[src/rtl/fb_reader.sv]
// rtl/fb_reader.sv - centered, replicated framebuffer read path for a 640x480 VGA raster
module fb_reader #(
    parameter int IMG_W   = 320,
    parameter int IMG_H   = 240,
    parameter int SCALE   = 1,
    parameter int RAM_LAT = 1
) (
    input  logic        clk,
    input  logic        rst,
    input  logic        enable,
    input  logic [9:0]  next_x,
    input  logic [9:0]  next_y,
    output logic [18:0] ram_addr,
    input  logic [7:0]  ram_q,
    output logic [7:0]  color_out,
    output logic        active,
    output logic        frame_start
);

    // Displayed window geometry: the scaled image is centered on the raster.
    localparam int WIN_W = IMG_W * SCALE;
    localparam int WIN_H = IMG_H * SCALE;
    localparam int X0    = (640 - WIN_W) / 2;
    localparam int Y0    = (480 - WIN_H) / 2;
    localparam int SHIFT = (SCALE == 4) ? 2 : (SCALE == 2) ? 1 : 0;
    localparam int DLY   = 1 + RAM_LAT;

    localparam logic [10:0] X0_V    = 11'(X0);
    localparam logic [10:0] Y0_V    = 11'(Y0);
    localparam logic [10:0] WIN_W_V = 11'(WIN_W);
    localparam logic [10:0] WIN_H_V = 11'(WIN_H);
    localparam logic [10:0] Y_MASK  = 11'(SCALE - 1);
    localparam logic [18:0] ROW_INC = 19'(IMG_W);

    typedef enum logic {
        IDLE   = 1'b0,
        ACTIVE = 1'b1
    } state_t;

    state_t           state_q, state_d;
    logic             frame_start_q, frame_start_d;
    logic [18:0]      ram_addr_q, ram_addr_d;
    logic [7:0]       color_q, color_d;
    logic [18:0]      row_base_q, row_base_d;
    logic [9:0]       prev_y_q, prev_y_d;
    logic             err_q, err_d;
    logic [DLY-1:0]   win_dly_q, win_dly_d;

    // Offsets from the window origin; a coordinate left of / above the
    // origin wraps to a large 11-bit value and so fails the range test.
    logic [10:0] x_off;
    logic [10:0] y_off;
    logic        x_in;
    logic        y_in;
    logic        in_win;
    logic        boundary;
    logic        y_changed;
    logic        y_step;
    logic        row_adv;
    logic [9:0]  column;

    // Window decode, raster tracking and source column.
    always_comb begin
        x_off     = {1'b0, next_x} - X0_V;
        y_off     = {1'b0, next_y} - Y0_V;
        x_in      = (x_off < WIN_W_V);
        y_in      = (y_off < WIN_H_V);
        in_win    = x_in && y_in;
        boundary  = (next_x == 10'd0) && (next_y == 10'd0);
        y_changed = (next_y != prev_y_q);
        y_step    = (next_y == prev_y_q + 10'd1);
        row_adv   = y_step && (y_off != 11'd0) && ((y_off & Y_MASK) == 11'd0);
        column    = x_off[9:0] >> SHIFT;
    end

    // Row base accumulator and sticky raster-error flag; the error flag is
    // only released at a frame boundary so a broken frame is never shown.
    always_comb begin
        row_base_d = row_base_q;
        err_d      = err_q;
        prev_y_d   = next_y;
        if (!y_in) begin
            row_base_d = 19'd0;
        end else if (y_changed && !y_step) begin
            row_base_d = 19'd0;
            err_d      = 1'b1;
        end else if (row_adv) begin
            row_base_d = row_base_q + ROW_INC;
        end
        if (boundary) begin
            err_d = 1'b0;
        end
    end

    // Frame-level FSM: state only changes at frame boundaries.
    always_comb begin
        state_d       = state_q;
        frame_start_d = 1'b0;
        if (boundary) begin
            case (state_q)
                IDLE: begin
                    if (enable) begin
                        state_d       = ACTIVE;
                        frame_start_d = 1'b1;
                    end
                end
                ACTIVE: begin
                    if (enable) begin
                        frame_start_d = 1'b1;
                    end else begin
                        state_d = IDLE;
                    end
                end
                default: state_d = IDLE;
            endcase
        end
    end

    // Read address, window alignment pipe and output color.
    always_comb begin
        ram_addr_d = 19'd0;
        if ((state_q == ACTIVE) && in_win) begin
            ram_addr_d = row_base_d + {9'd0, column};
        end
        win_dly_d = {win_dly_q[DLY-2:0], in_win};
        color_d   = 8'd0;
        if (win_dly_q[DLY-1] && (state_q == ACTIVE) && !err_q) begin
            color_d = ram_q;
        end
    end

    // All state registers with synchronous active-high reset.
    always_ff @(posedge clk) begin
        if (rst) begin
            state_q       <= IDLE;
            frame_start_q <= 1'b0;
            ram_addr_q    <= 19'd0;
            color_q       <= 8'd0;
            row_base_q    <= 19'd0;
            prev_y_q      <= 10'd0;
            err_q         <= 1'b0;
            win_dly_q     <= '0;
        end else begin
            state_q       <= state_d;
            frame_start_q <= frame_start_d;
            ram_addr_q    <= ram_addr_d;
            color_q       <= color_d;
            row_base_q    <= row_base_d;
            prev_y_q      <= prev_y_d;
            err_q         <= err_d;
            win_dly_q     <= win_dly_d;
        end
    end

    assign ram_addr    = ram_addr_q;
    assign color_out   = color_q;
    assign active      = (state_q == ACTIVE);
    assign frame_start = frame_start_q;

endmodule

[config.mk]
export PLATFORM = ihp-sg13g2
export DESIGN_NAME = fb_reader
export DESIGN_NICKNAME = d
export VERILOG_FILES = /design/src/rtl/fb_reader.sv
export SDC_FILE = /design/constraint.sdc
export NUM_CORES = 1
export LEC_CHECK = 0
export BUFFER_PORTS_ARGS = -buffer_cell sg13g2_buf_2
export CORE_MARGIN = 35
export CORE_UTILIZATION = 54
export CTS_BUF_LIST = sg13g2_buf_4 sg13g2_buf_8
export DETAILED_ROUTE_END_ITERATION = 8
export PLACE_DENSITY_LB_ADDON = 0.05
export SLEW_MARGIN = 5
export SYNTH_ARGS = -nofsm -noshare
export SYNTH_HDL_FRONTEND = slang
export SYNTH_SLANG_ARGS = --single-unit
[constraint.sdc]
create_clock -name clk -period 2.35 [get_ports clk]
set_input_delay 0.1175 -clock clk [delete_from_list [all_inputs] [get_ports clk]]
set_output_delay 0.1175 -clock clk [all_outputs]
set_load 0.05 [all_outputs]
# Word-level counts from Yosys, hierarchy flattened
# Cells that the tools add are included.
word_totals:
  ff_bits: 61
  latchBits: 0
  ram_bits: 0
  romBits: 0
  inputBits: 31
  elab_cells: 41
  memories: 0
op_classes:
  add_sub_neg: 5
  n_mul: 0
  div_mod_pow: 0
  magnitude_cmp: 2
  eq_ne: 2
  n_shift: 0
  mux: 4
  n_bitwise: 3
  n_reduce_logical: 17
ops:
  columns: ["operator", "n"]
  rows:
  - ["$mux W19", 3]
  - ["$logic_not A10 Y1", 2]
  - ["$add A19 B10 Y19", 1]
  - ["$add A19 B9 Y19 const B", 1]
  - ["$lt A11 B8 Y1 const B", 1]
  - ["$lt A11 B9 Y1 const B", 1]
  - ["$reduce_bool A11 Y1", 1]
  - ["$sub A10 B7 Y11 const B", 1]
  - ["$sub A10 B8 Y11 const B", 1]
  - ["$add A10 B1 Y10 const B", 1]
  - ["$eq A10 B10 Y1", 1]
  - ["$ne A10 B10 Y1", 1]
  - ["$reduce_or A2 Y1", 4]
  - ["$logic_and A1 B1 Y1", 7]
  - ["$not A1 Y1", 3]
  - ["$logic_not A1 Y1", 2]
  - ["$reduce_and A2 Y1", 1]
  - ["$mux W1", 1]

# Logic depth before layout (Yosys ltp)
# Gate-level depths: netlist of run 1.
depth:
  depth_word: 7
  ltp_mapped: 17

# Worst setup path before layout of run 1
# Ideal clock, no wire load.
synth_path:
  kind: "reg2reg"
  start: "register prev_y_q[2]"
  end: "register ram_addr_q[18], in the netlist ram_addr[18]"
  setup_ns: 0.124
  t_arrival_ns: 2.159
  required_ns: 2.226
  slack_ns: 0.067
  path_stages_with_launch: 17
  path_buffers: 3
  synth_period_minus_slack_ns: 2.283
  cell_sequence: "dfrbpq_1 buf_8 nand4_1 xnor2_1 nand3_1 or4_1 buf_4 nor4_1 and3_1 buf_1 and3_1 and2_1 nand4_1 xor2_1 nor2_1 xnor2_1 nor2_1"
synth_between:
  elab_chain_cells: 7
synth_rtl:
  columns: ["element", "line_no", "rtl"]
  rows:
  - ["from (decl)", "45", "logic [9:0] prev_y_q, prev_y_d;"]
  - ["from (signal assigned)", "149", "prev_y_q <= prev_y_d;"]
  - ["$add A10 B1 Y10", "71", "y_step = (next_y == prev_y_q + 10'd1);"]
  - ["$eq A10 B10 Y1", "71", null]
  - ["$logic_and A1 B1 Y1 or $logic_not A1 Y1 (tied branches)", "72, 84", null]
  - ["$mux W19 or $logic_and A1 B1 Y1 (tied branches)", "87, 84", null]
  - ["$mux W19 *", "84", "end else if (y_changed && !y_step) begin"]
  - ["$mux W19 *", "82", "if (!y_in) begin"]
  - ["$add A19 B10 Y19 *", "123", "ram_addr_d = row_base_d + {9'd0, column};"]
  - ["to (signal assigned)", "146", "ram_addr_q <= ram_addr_d;"]
  - ["to (decl)", "42", "logic [18:0] ram_addr_q, ram_addr_d;"]
# Mark *: on every way between the ends. The rest lies on a longest branch, timed or not.
# A chain may end at the register's enable or synchronous reset.

# Final worst setup path of run 1
layout_path:
  start: "register prev_y_q[1]"
  end: "register ram_addr_q[18], in the netlist ram_addr[18]"
# Same word-level chain as after synthesis.

==> flow_results.org, run 1 <==
** Power
- Share of total power in the clock network :: between 30 and 40%
- NetSw :: between 300 and 400 µW
- Cell leakage power :: ~270 nW
- Across the VDD grid, the largest voltage drop is between 2000 and 3000 µV.
- Internal :: around 2 mW
- In this run the power density over the cells is approximately 270 nW/µm².
- Power Total :: about 2.4 mW
- Proportion of power drawn by flip-flops and latches :: between 50 and 60%
- Gate power share :: approximately 7.0%
- Of the total power, the share spent switching nets is between 10% and 20%.

** Floorplanning
- Floorplan die area :: between 30,000 and 40,000 µm²
- The die is about 180 µm wide.
- Total number of placement rows :: 29
- Once the floorplan was initialized, standard cells occupied a little under three fifths of the core.
- Measured along the y axis, the die boundary spans approximately 180 µm.
- The region available for standard cell placement spans between 10,000 and 15,000 µm².
- Tapcells inserted :: 0
- IO Pins :: 60

** STA
- Slew of the pin with the lowest slew margin :: around 0.6 ns
- Final Cycle Share :: 102.4%
- Final Hold Fails :: 0
- Setup Total Neg Slack :: -0.2696 ns
- The max-fanout violation count is 1.
- After layout, the minimum clock period comes to approximately 2.4 ns.
- Number of slew-limit violations in the final report :: 0
- Highest Clock Rate :: roughly 0.42 GHz
- Setup repair after global routing missed its margin :: yes
- Max_slew headroom :: 76.02%
- On the final layout, the worst clock skew is 0.006259 ns.
- Final worst hold slack :: about 0.021 ns
- Setup violations remaining at the end of the flow were counted as 8.
- Post-route setup slack :: -0.05686 ns

** Synthesis
- For this run, the leading register cell type out of synthesis is sg13g2_dfrbpq_1.
- Most used standard cells in the synthesized netlist :: 67 x sg13g2_nor2_1, 61 x sg13g2_dfrbpq_1, 33 x sg13g2_xnor2_1
- Number of distinct library cell variants in the gate-level netlist after synthesis :: 34
- Mapped cell area :: 6949 µm²
- sg13g2_dfrbpq_1 takes more of the synthesized area than any other cell.
- Sequential elements use between 40 and 50% of the synthesized area.
- Most area-consuming cells after synthesis :: sg13g2_dfrbpq_1 43%, sg13g2_nor2_1 7.0%, sg13g2_xnor2_1 6.9%
- Mapped Avg Cell Area :: between 10 and 15 µm²
- The top cell type by area accounts for 43.00% of the synthesized area.
- The synthesized design contains between 60 and 70 register bits.
- Number of cells produced by synthesis :: between 400 and 500
- By instance count, the leading cell after synthesis is sg13g2_nor2_1.
- For this run, the number of Yosys warnings is 1.

** GRT
- Across every metal layer, demand over resource in global routing totals ~5.8%.
- Global routing finished with a remaining overflow of 0.
- The via count of the first global-routing pass was around 3,700.
- Pin count of the biggest net entering global routing :: 17
- The first global-routing pass estimated approximately 23,000 µm of wire.
- Number of antenna violations at the first check in global routing :: 0

** Route
- After detailed routing, the number of vias per cell comes to about 5.4.
- Once detail routing completed, the nets flagged for antenna violations numbered 0.
- The final layout contains routed wiring with a total length of between 10,000 and 15,000 µm.
- The detailed router put a total of just under 8000 µm of wire on Metal2.
- Average detailed-routed wire length per instance :: approximately 22 µm
- After the first detailed-routing iteration, the DRC count stood at 135.
- The routed layout has between 3,000 and 4,000 vias.
- Detailed routing placed a total of between 6000 and 7000 µm of wire on Metal3.
- Detail Route Metal4 WL :: approximately 410 µm
- In the routed design, unresolved DRC markers number 0.
- Drt pass-1 iters :: 4

** Critical path
- STA classifies the critical path startpoint as a flip-flop.
- Together, buffers and inverters on the worst path number 2.
- At the worst endpoint, the arrival time is between 2 and 3 ns.
- Worst stage delay on the critical path :: about 0.31 ns
- Class of the most critical setup path :: flip-flop to flip-flop
- Largest driver fanout on the critical path :: 6
- At the worst endpoint, the required time is about 2.6 ns.
- Worst path top cell family by delay :: simple AND/OR/NAND/NOR gates
- Walking the worst path, the cells encountered are nand4_1 -> buf_2 -> xnor2_1 -> nand3_1 -> or4_1 -> nor4_1 -> buf_1 -> and3_1 -> and3_1 -> and2_1 -> nand4_1 -> xor2_1 -> nor2_1 -> xnor2_1 -> nor2_1.
- Worst path slowest cell :: sg13g2_or4_1
- Critical Path Sink Type :: flip-flop

** Place
- Port bufs :: just under 60
- Post-placement worst setup slack :: -0.06038 ns
- After detailed placement, the design holds a cell count of 603.
- Placed wire-length estimate :: 11,200 µm
- The congestion estimate from routability-driven global placement came to between 0.4 and 0.5.
- Placed cell areas :: 7972 µm²

** Clock network
- The cell sitting at the root of the clock tree is a sg13g2_buf_4.
- Max Root-Sink Buffers :: 2
- Clock sink total :: 61
- TritonCTS created 17 clock buffers.
- Worst-Skew Late Latency :: 0.33 ns
- Count of H-tree levels built during CTS :: 4
- Clock-pin slew of the registers on the worst-case setup and hold paths :: approximately 0.030 ns
- CTS tree :: built

** Layout
- Layout area overhead :: 28.33%
- Number of fill cells :: 610
- Antenna diodes :: 0
- Share of post-route cells with drive strength above 1 :: between 10% and 20%
- In the final design database the tool counted approximately 700 nets.
- For this run, the number of standard cells in the final layout without fillers is 655.
- Total non-filler cell area in the finished layout :: approximately 8900 µm²
- Final core utilization :: 71.81%

** Worst hold path
- Worst min-delay path category :: input pin to flip-flop

** Run status
- The checks that failed: max-fanout violations, negative setup slack.
- Run status :: finished, violations left

** Job
- Across the run, the number of max-cap violations was 0.
-- layer usage --
metal / GRT usage (%) / part of all wire [%] / up-vias
Metal3: 9.266 / 43 / 80
Metal1: - / - / 1930
Metal2: 14.51 / 54 / 1559
Metal4: 0 / 2.8 / 0
Metal5: 0 / 0 / -
-- what timing repair did --
action / in CTS / in global routing
endpoints found under the hold margin: 22 / 1
setup buffers: 5 / 4
setup endpoints to repair: 8 / 21
cloned: 0 / 0
pin swaps: 7 / 17
resized for setup: 5 / 14
hold buffers: 22 / 1
-- area by class of cell --
| class | count | area (µm²) | share of cell area, % |
|---|---|---|---|
| Clock buffer | 17 | 391.9 | 4.395 |
| Tie cell | 61 | 442.7 | 4.964 |
| Inverter | 20 | 108.9 | 1.221 |
| Sequential cell | 61 | 2992 | 33.55 |
| Multi-Input combinational cell | 356 | 3623 | 40.63 |
| Clock inverter | 3 | 16.33 | 0.1831 |
| Timing Repair Buffer | 137 | 1343 | 15.06 |
-- worst paths after layout --
kind / start / to / slack (ns) / depth (start not counted)
max: prev_y_q[1] / ram_addr[18] / -0.06 / 15
min: next_x[3] / ram_addr[3] / 0.02 / 3
max reg2reg: prev_y_q[1] / ram_addr[18] / -0.06 / 15
min reg2reg: win_dly_q[0] / win_dly_q[1] / 0.26 / 1
-- placed cells by master (no fill, tap or decap), types with 9 or more instances in the layout --
cell type / instances
sg13g2_a21oi_1: 25
sg13g2_a22oi_1: 9
sg13g2_and2_1: 24
sg13g2_buf_1: 48
sg13g2_buf_2: 64
sg13g2_buf_8: 17
sg13g2_dfrbpq_1: 59
sg13g2_dlygate4sd3_1: 23
sg13g2_inv_1: 23
sg13g2_nand2_1: 30
sg13g2_nand2b_1: 9
sg13g2_nand3_1: 16
sg13g2_nand4_1: 15
sg13g2_nor2_1: 67
sg13g2_nor2b_1: 17
sg13g2_nor3_1: 18
sg13g2_o21ai_1: 13
sg13g2_or2_1: 9
sg13g2_tiehi: 61
sg13g2_xnor2_1: 33
sg13g2_xor2_1: 16
-- power by group through the flow --
stage	Clock, mW	Sequential, mW	Combinational [mW]
4_1_cts	0.827	1.42	0.160
2_1_floorplan	0	1.43	0.0928
6_report	0.807	1.42	0.167
3_3_place_gp	0	1.43	0.132
3_5_place_dp	0	1.43	0.136
5_1_grt	0.866	1.42	0.183
-- registers in the layout (all words and copies together) (netlist names) --
name,cells
err_q,1
prev_y_q,10
win_dly_q,2
ram_addr,19
frame_start,1
active,1
row_base_q,19
color_out,8
-- logic make-up (layout without fill, tap and decap cells) --
| family | Yosys count | count (layout) | synth area share, % |
|---|---|---|---|
| AO/OA/AOI/OAI | 64 | 64 | 9.578 |
| XOR/XNOR | 49 | 49 | 10.24 |
| buffers and inverters | 54 | 177 | 5.744 |
| flip-flops | 61 | 61 | 43.00 |
| multiplexers | 3 | 3 | 0.7833 |
| other | 1 | 61 | 0.1044 |
| AND/OR/NAND/NOR | 240 | 240 | 30.55 |
-- worst register-to-register path, delay by kind of cell, from the launching register on --
kind / cells / stage delay, ns
DFF: 1 / 0.19
xor gates and xnor gates: 3 / 0.32
and+or+nand+nor: 10 / 1.51
buffers and inverters: 2 / 0.26
(Power assumes the default switching activity.)
==> run 2: changes to the inputs <==
- BUFFER_PORTS_ARGS: -buffer_cell sg13g2_buf_2 -> -buffer_cell sg13g2_buf_4
==> run 2 against run 1 <==
Effect of this change: the flow still finishes with violations (max-fanout violations, negative setup slack); final cell count rose by 0.46%; design area rose by 5.0%; via count rose by 3.0%; largest power group unchanged; flip-flop and latch count did not move; die area did not move; critical endpoint is now ram_addr[12]; critical path type unchanged; maximum frequency rose by 1.9%.
==> flow_results.org, run 2 (synthesis results as in run 1) <==
** STA
- Setup repair after global routing could not meet its margin everywhere.
- The achievable clock frequency came to 0.4235 GHz (+1.9%).
- The setup TNS came to -0.01120 ns (+0.2584 ns).
- The max-fanout violation count came to 1 (unchanged).
- The final period utilization is 100.5% (-1.9 points).
- The worst slew margin relative to its limit is 77.31% (+1.3 points).
- Slew of the pin with the lowest slew margin :: 0.5689 ns (-0.03248 ns)
- Number of slew-limit violations in the final report :: 0 (unchanged)
- The clock tree skew after final layout is 0.006540 ns (+0.0002810 ns).
- Post-route setup slack :: -0.01120 ns (+0.04565 ns)
- The total setup violations reported at the end of the flow was 1 (-7).
- The worst hold-check slack is 0.05908 ns (+0.03834 ns).
- Final Hold Fails :: 0 (unchanged)
- Fin crit period :: 2.361 ns (-0.04565 ns)

** Floorplanning
- The horizontal extent of the die came to 183.4 µm (unchanged).
- The number of ports placed on the die boundary came to 60 (unchanged).
- Die height :: 183.4 µm (unchanged)
- Total number of placement rows :: 29 (unchanged)
- Tapcells inserted :: 0 (unchanged)
- Effective utilization at floorplan :: 55.96% (unchanged)
- Placeable core region :: 12,420 µm² (unchanged)
- Floorplan die area :: 33,650 µm² (unchanged)

** Critical path
- Class of the most critical setup path :: flip-flop to flip-flop
- The arrival time of the worst setup path is 2.57 ns (-0.05 ns).
- The maximum fanout count along the critical path is 7 (+1).
- CP required :: 2.55 ns (about the same)
- Startpoint kind of the worst setup timing path :: flip-flop
- The worst setup path is captured at a flip-flop.

** Layout
- Share of post-route cells with drive strength above 1 :: 17.63% (+2.1 points)
- Layout area overhead :: 34.78%
- The area used by multi-input combinational logic came to 3672 µm² (+1.4%).
- The total inserted antenna cells was 0 (unchanged).
- The number of inserted filler cells in the final layout was 534 (-12%).
- The number of nets at the end of the flow is 688 (+0.44%).
- In the layout the commonest cells are 65 x sg13g2_nor2_1, 61 x sg13g2_tiehi, 60 x sg13g2_buf_4.
- Most common cell after layout, fill and taps aside :: sg13g2_nor2_1
- The post-route standard cell area excluding fillers is 9366 µm² (+5.0%).
- The sequential cell area in the final layout came to 2992 µm² (unchanged).
- Final core utilization :: 75.42% (+3.6 points)

** Power
- Power per unit of standard cell area :: 257.3 nW/µm² (-4.1%)
- Cell leakage power :: 259.5 nW (-2.3%)
- The worst IR drop on VDD was 3859 µV (+36%).

** Job
- The max-capacitance violation count was 0 (unchanged).

** Route
- The total wirelength of the detailed-routed design is 14,530 µm (-0.26%).
- Detail Route Metal4 WL :: 544 µm (+32%)
- Via-per-instance ratio :: 5.588 (+2.6%)
- Number of vias in the routed layout :: 3,677 (+3.0%)
- The first-pass detailed-route iteration total was 5 (+1).
- Average detailed-routed wire length per instance :: 22.08 µm (-0.72%)
- The number of design-rule violations left by the first detailed-router iteration came to 200 (+48%).
- Number of routed nets with antenna violations :: 0 (unchanged)
- The wire length the detailed router placed on Metal2 was 7770 µm (-1.9%).
- Drc violations :: 0 (unchanged)
- The total length of routed Metal3 wires came to 6211 µm (-0.37%).

** GRT
- The first-pass GRT wire length was 22,700 µm (-0.19%).
- Pin count of the biggest net entering global routing :: 17 (unchanged)
- Number of antenna violations at the first check in global routing :: 0 (unchanged)
- GRT Overall Usage :: 5.822% (+0.012 points)
- GR Overflow Total :: 0 (unchanged)
- Number of global-route vias before repair :: 3,596 (-1.6%)

** Clock network
- The total number of clock tree sinks is 61 (unchanged).
- The clock network latency to the later pin of the worst-skew pair was 0.33 ns (about the same).
- The number of H-tree levels was 4 (unchanged).
- The clock transition at the register clock pins on the worst setup and hold paths after CTS is 0.03 ns (about the same).
- Clock tree root buffer cell :: sg13g2_buf_4
- TritonCTS built the clock tree.
- CTS Buf Count :: 17 (unchanged)
- The maximum clock insertion buffer count was 2 (unchanged).

** Place
- Routability cong. :: 0.4964 (about the same)
- Placed cell areas :: 8259 µm² (+3.6%)
- Port bufs :: 59 (unchanged)
- Placed wire-length estimate :: 11,220 µm (+0.21%)
- Post-placement worst setup slack :: -0.01191 ns (+0.04848 ns)

** Run status
- Run status :: finished, violations left
- Violations in the final reports :: max-fanout violations, negative setup slack

** Worst hold path
- Worst min-delay path category :: input pin to flip-flop
## run 2: cell count changes in the layout (fill, tap and decap cells not counted), sizes merged
cell	previous run	this run
dlygate4sd2	0	1
dlygate4sd3	23	25
## run 2: timing repair
action	CTS	global route
resized for setup	3	30
endpoints found under the hold margin	28	0
hold buffers	26	0
setup buffers	0	15
pin swaps	0	38
setup endpoints to repair	1	19
## run 2: layout make-up
type / count / share of cell area (%)
Timing Repair Buffer: 140 / 18.60
Sequential cell: 61 / 31.95
Inverter: 20 / 1.162
Clock buffer: 17 / 4.184
Clock inverter: 3 / 0.1744
Multi-Input combinational cell: 356 / 39.21
Tie cell: 61 / 4.727
## run 2: path summary, 6_finish.rpt
check | start | end | slack (ns) | cells after the start
worst max-delay path | prev_y_q[2] | ram_addr[12] | -0.01 | 15
worst min register to register | win_dly_q[0] | win_dly_q[1] | 0.27 | 1
worst max register to register | prev_y_q[2] | ram_addr[12] | -0.01 | 15
worst min-delay path | next_x[9] | win_dly_q[0] | 0.06 | 3
## run 2: report_power, final
part | total (mW) | internal (mW) | switching (mW)
registers | 1.42 | 1.42 | 0.00429
clock network | 0.806 | 0.515 | 0.290
logic | 0.184 | 0.0948 | 0.0892
total | 2.41 | 2.03 | 0.383
## run 2: critical path, stage by stage (launching register included)
cell and delay, ns:
sg13g2_dfrbpq_1 0.18, sg13g2_nand4_1 0.16, sg13g2_buf_1 0.11, sg13g2_nor2_2 0.07
sg13g2_xnor2_1 0.08, sg13g2_or4_1 0.28, sg13g2_o21ai_1 0.24, sg13g2_and2_2 0.19
sg13g2_and4_1 0.18, sg13g2_nor2_1 0.06, sg13g2_a221oi_1 0.17, sg13g2_o21ai_1 0.11
sg13g2_buf_4 0.12, sg13g2_buf_8 0.09, sg13g2_mux2_1 0.13, sg13g2_a21oi_2 0.06
## run 2: per-stage QoR
| stage | instances | power, mW |
|---|---|---|
| 2_1_floorplan | 532 | 1.525 |
| 3_3_place_gp | 598 | 1.576 |
| 3_5_place_dp | 598 | 1.579 |
| 4_1_cts | 644 | 2.421 |
| 5_1_grt | 658 | 2.491 |
| 6_report | 658 | 2.410 |
## run 2: routing by layer
metal   GRT usage, %  up-vias  part of all wire, %
Metal4             0        0                  3.7
Metal3         9.101      134                   43
Metal5             0        -                    0
Metal1             -     1944                    -
Metal2         14.77     1599                   53
==> run 3: changes to the inputs <==
- PLACE_DENSITY: unset -> 0.8
- PLACE_DENSITY_LB_ADDON: 0.05 -> unset
==> run 3 against run 2 <==
Effect of this change: count of clock-buffer cells in the layout did not move; register-to-register slack got worse by 0.099 ns; final cell count rose by 1.5%; first-iteration DRC count fell by 15%; design area rose by 0.25%; non-clock buffer count rose by 10; global-route usage rose by 0.40 points; routed wire length rose by 10%; core utilization rose by 0.19 points; setup slack got worse by 0.099 ns; the flow still finishes with violations (max-fanout violations, negative setup slack).
==> flow_results.org, run 3 (synthesis results as in run 1) <==
** GRT
- Number of antenna violations at the first check in global routing :: 0 (unchanged)
- Pin count of the biggest net entering global routing :: 17 (unchanged)
- GR Overflow Total :: 0 (unchanged)
- Wire length of the first global-routing pass :: 24,130 µm (+6.3%)
- The overall global routing resource usage came to 6.219% (+0.40 points).
- Number of global-route vias before repair :: 3,668 (+2.0%)

** Power
- Maximum VDD drop :: 3108 µV (-19%)
- The total power draw was 2.425 mW (+0.65%).
- The leakage power summed over all cells came to 250.1 nW (-3.6%).
- The power per standard cell area is 258.3 nW/µm² (+0.40%).

** Critical path
- Capture point of the worst reg-to-reg path :: ram_addr[14]
- In this run the critical register-to-register path is launched from prev_y_q[3].
- Startpoint kind of the worst setup timing path :: flip-flop
- Largest driver fanout on the critical path :: 8 (+1)
- Critical Path Sink Type :: flip-flop
- The worst-case register-to-register setup slack came to -0.11 ns (-0.10 ns).
- Class of the most critical setup path :: flip-flop to flip-flop
- The number of cells on the worst reg-to-reg path is 17 (+2).
- Data arrival time of the critical path :: 2.65 ns (+0.08 ns)
- The required time of the critical path was 2.54 ns (about the same).

** STA
- The slew of the pin with the lowest slew margin was 0.6411 ns (+0.07226 ns).
- The max-fanout violation count was 1 (unchanged).
- Post-route setup slack :: -0.1107 ns (-0.09948 ns)
- Setup Total Neg Slack :: -0.4469 ns (-0.4357 ns)
- The number of endpoints with negative hold slack in the final report is 0 (unchanged).
- The time the final worst path needs with I/O delays and setup came to 2.461 ns (+0.09948 ns).
- Final Setup Violations :: 11 (+10)
- Final worst hold slack :: 0.009872 ns (-0.04921 ns)
- Setup repair after global routing could not meet its margin everywhere.
- Max_slew headroom :: 74.43% (-2.9 points)
- The final max-slew violation count came to 0 (unchanged).
- The achievable clock frequency came to 0.4064 GHz (-4.0%).
- The final period utilization came to 104.7% (+4.2 points).
- Clock skew :: 0.004040 ns (-0.002500 ns)

** Worst hold path
- Startpoint of the worst hold path :: next_x[2]
- Worst min-delay path category :: input pin to flip-flop
- The worst hold path depth is 3 (unchanged).
- The worst hold path terminates at ram_addr[2].

** Layout
- The library cell used most frequently in the layout, excluding fill and tap cells, is sg13g2_nor2_1.
- The top cell types in the final layout, fill and taps aside, are 66 x sg13g2_nor2_1, 62 x sg13g2_buf_4, 61 x sg13g2_tiehi.
- The final standard cell utilization of the core is 75.61% (+0.19 points).
- Number of fill cells :: 570 (+6.7%)
- Layout area overhead :: 35.12%
- The number of nets at the end of the flow was 698 (+1.5%).
- The proportion of layout cells with a drive suffix above 1 was 16.77% (-0.86 points).
- The total inserted antenna cells is 0 (unchanged).

** Floorplanning
- The initial core utilization was 55.96% (unchanged).
- Die height :: 183.4 µm (unchanged)
- IO Pins :: 60 (unchanged)
- The die footprint was 33,650 µm² (unchanged).
- Floorplan die width :: 183.4 µm (unchanged)
- The total core area came to 12,420 µm² (unchanged).
- Tapcells inserted :: 0 (unchanged)
- Total number of placement rows :: 29 (unchanged)

** Route
- The average via count per standard cell came to 5.763 (+3.1%).
- The average wire per cell in the routed design was 23.92 µm (+8.3%).
- Number of routed nets with antenna violations :: 0 (unchanged)
- The first-pass detailed-route iteration total came to 4 (-1).
- Total Routed Length :: 15,980 µm (+10%)
- The number of DRC violations after detailed routing is 0 (unchanged).
- Starting DRC count in detailed routing :: 170 (-15%)
- Number of vias in the routed layout :: 3,850 (+4.7%)

** Clock network
- Count of H-tree levels built during CTS :: 4 (unchanged)
- The clock transition at the register clock pins on the worst setup and hold paths after CTS was 0.03 ns (about the same).
- Worst-Skew Late Latency :: 0.33 ns (about the same)
- TritonCTS built the clock tree.
- CTS Buf Count :: 17 (unchanged)
- Clock sink total :: 61 (unchanged)
- Max Root-Sink Buffers :: 2 (unchanged)
- Clock tree root buffer cell :: sg13g2_buf_4

** Place
- The HPWL after detailed placement is 11,940 µm (+6.4%).
- The final estimated routing congestion in global placement was 0.4941 (-0.46%).
- Port bufs :: 59 (unchanged)

** Run status
- Violations in the final reports :: max-fanout violations, negative setup slack
- Run status :: finished, violations left

** Job
- The max-capacitance violation count is 0 (unchanged).
-- run 3: worst max path at each step --
| stage | from | endpoint | slack [ns] | cells past startpoint |
|---|---|---|---|---|
| 2_1_floorplan | prev_y_q[2] | ram_addr[18] | 0.07 | 16 |
| 3_3_place_gp | prev_y_q[1] | ram_addr[18] | 0.02 | 14 |
| 3_5_place_dp | prev_y_q[0] | ram_addr[17] | -0.17 | 14 |
| 4_1_cts | prev_y_q[2] | ram_addr[12] | 0.01 | 15 |
| 5_1_grt | prev_y_q[3] | ram_addr[14] | -0.18 | 17 |
| 6_report | prev_y_q[3] | ram_addr[14] | -0.11 | 17 |
-- run 3: area by class of cell --
class	instances	area, µm²	share of cell area [%]
Multi-Input combinational cell	356	3636	38.72
Sequential cell	61	2997	31.92
Timing Repair Buffer	150	1796	19.13
Tie cell	61	442.7	4.715
Clock buffer	17	391.9	4.174
Inverter	20	108.9	1.159
Clock inverter	3	16.33	0.1739
-- run 3: metal layers --
metal	wire, µm	vias to the layer above	global-route usage [%]	share of wire (%)
Metal1	-	1973	-	-
Metal2	8352	1673	16.42	52
Metal3	6491	200	9.009	41
Metal4	1125	4	0.2594	7.0
Metal5	9	-	0	0.056
-- run 3: timing repair --
action                     in CTS  in global routing
setup endpoints to repair      12                 12
resized for setup               8                 23
setup buffers                   9                 16
hold buffers                   24                  0
pin swaps                      13                 28
hold endpoints to repair       24                  0
-- run 3: metrics by stage --
step	setup slack (ns)	instances	area [µm²]
finish	-0.1107	668	9390
detailed placement	-0.1711	601	8277
floorplan	0.06675	532	7385
global route	-0.1793	668	9390
global placement	0.02132	601	8277
CTS	0.009900	654	9179
-- run 3: worst max-delay path, cell delays in order, from the launching register on --
cell and delay (ns):
sg13g2_dfrbpq_2 0.20, sg13g2_xor2_1 0.19, sg13g2_xnor2_1 0.13, sg13g2_a22oi_1 0.11
sg13g2_or4_1 0.27, sg13g2_buf_1 0.10, sg13g2_o21ai_1 0.10, sg13g2_buf_2 0.12
sg13g2_nand2_2 0.12, sg13g2_a22oi_1 0.14, sg13g2_nand4_1 0.16, sg13g2_a221oi_1 0.15
sg13g2_o21ai_1 0.09, sg13g2_buf_4 0.11, sg13g2_buf_1 0.09, sg13g2_a21oi_2 0.08
sg13g2_xnor2_1 0.07, sg13g2_nor3_1 0.08
-- run 3: power by group --
group / total, mW / internal, mW / switching (mW)
combinational: 0.185 / 0.0923 / 0.0927
clock: 0.818 / 0.516 / 0.302
sequential: 1.42 / 1.42 / 0.00533
total: 2.43 / 2.02 / 0.400
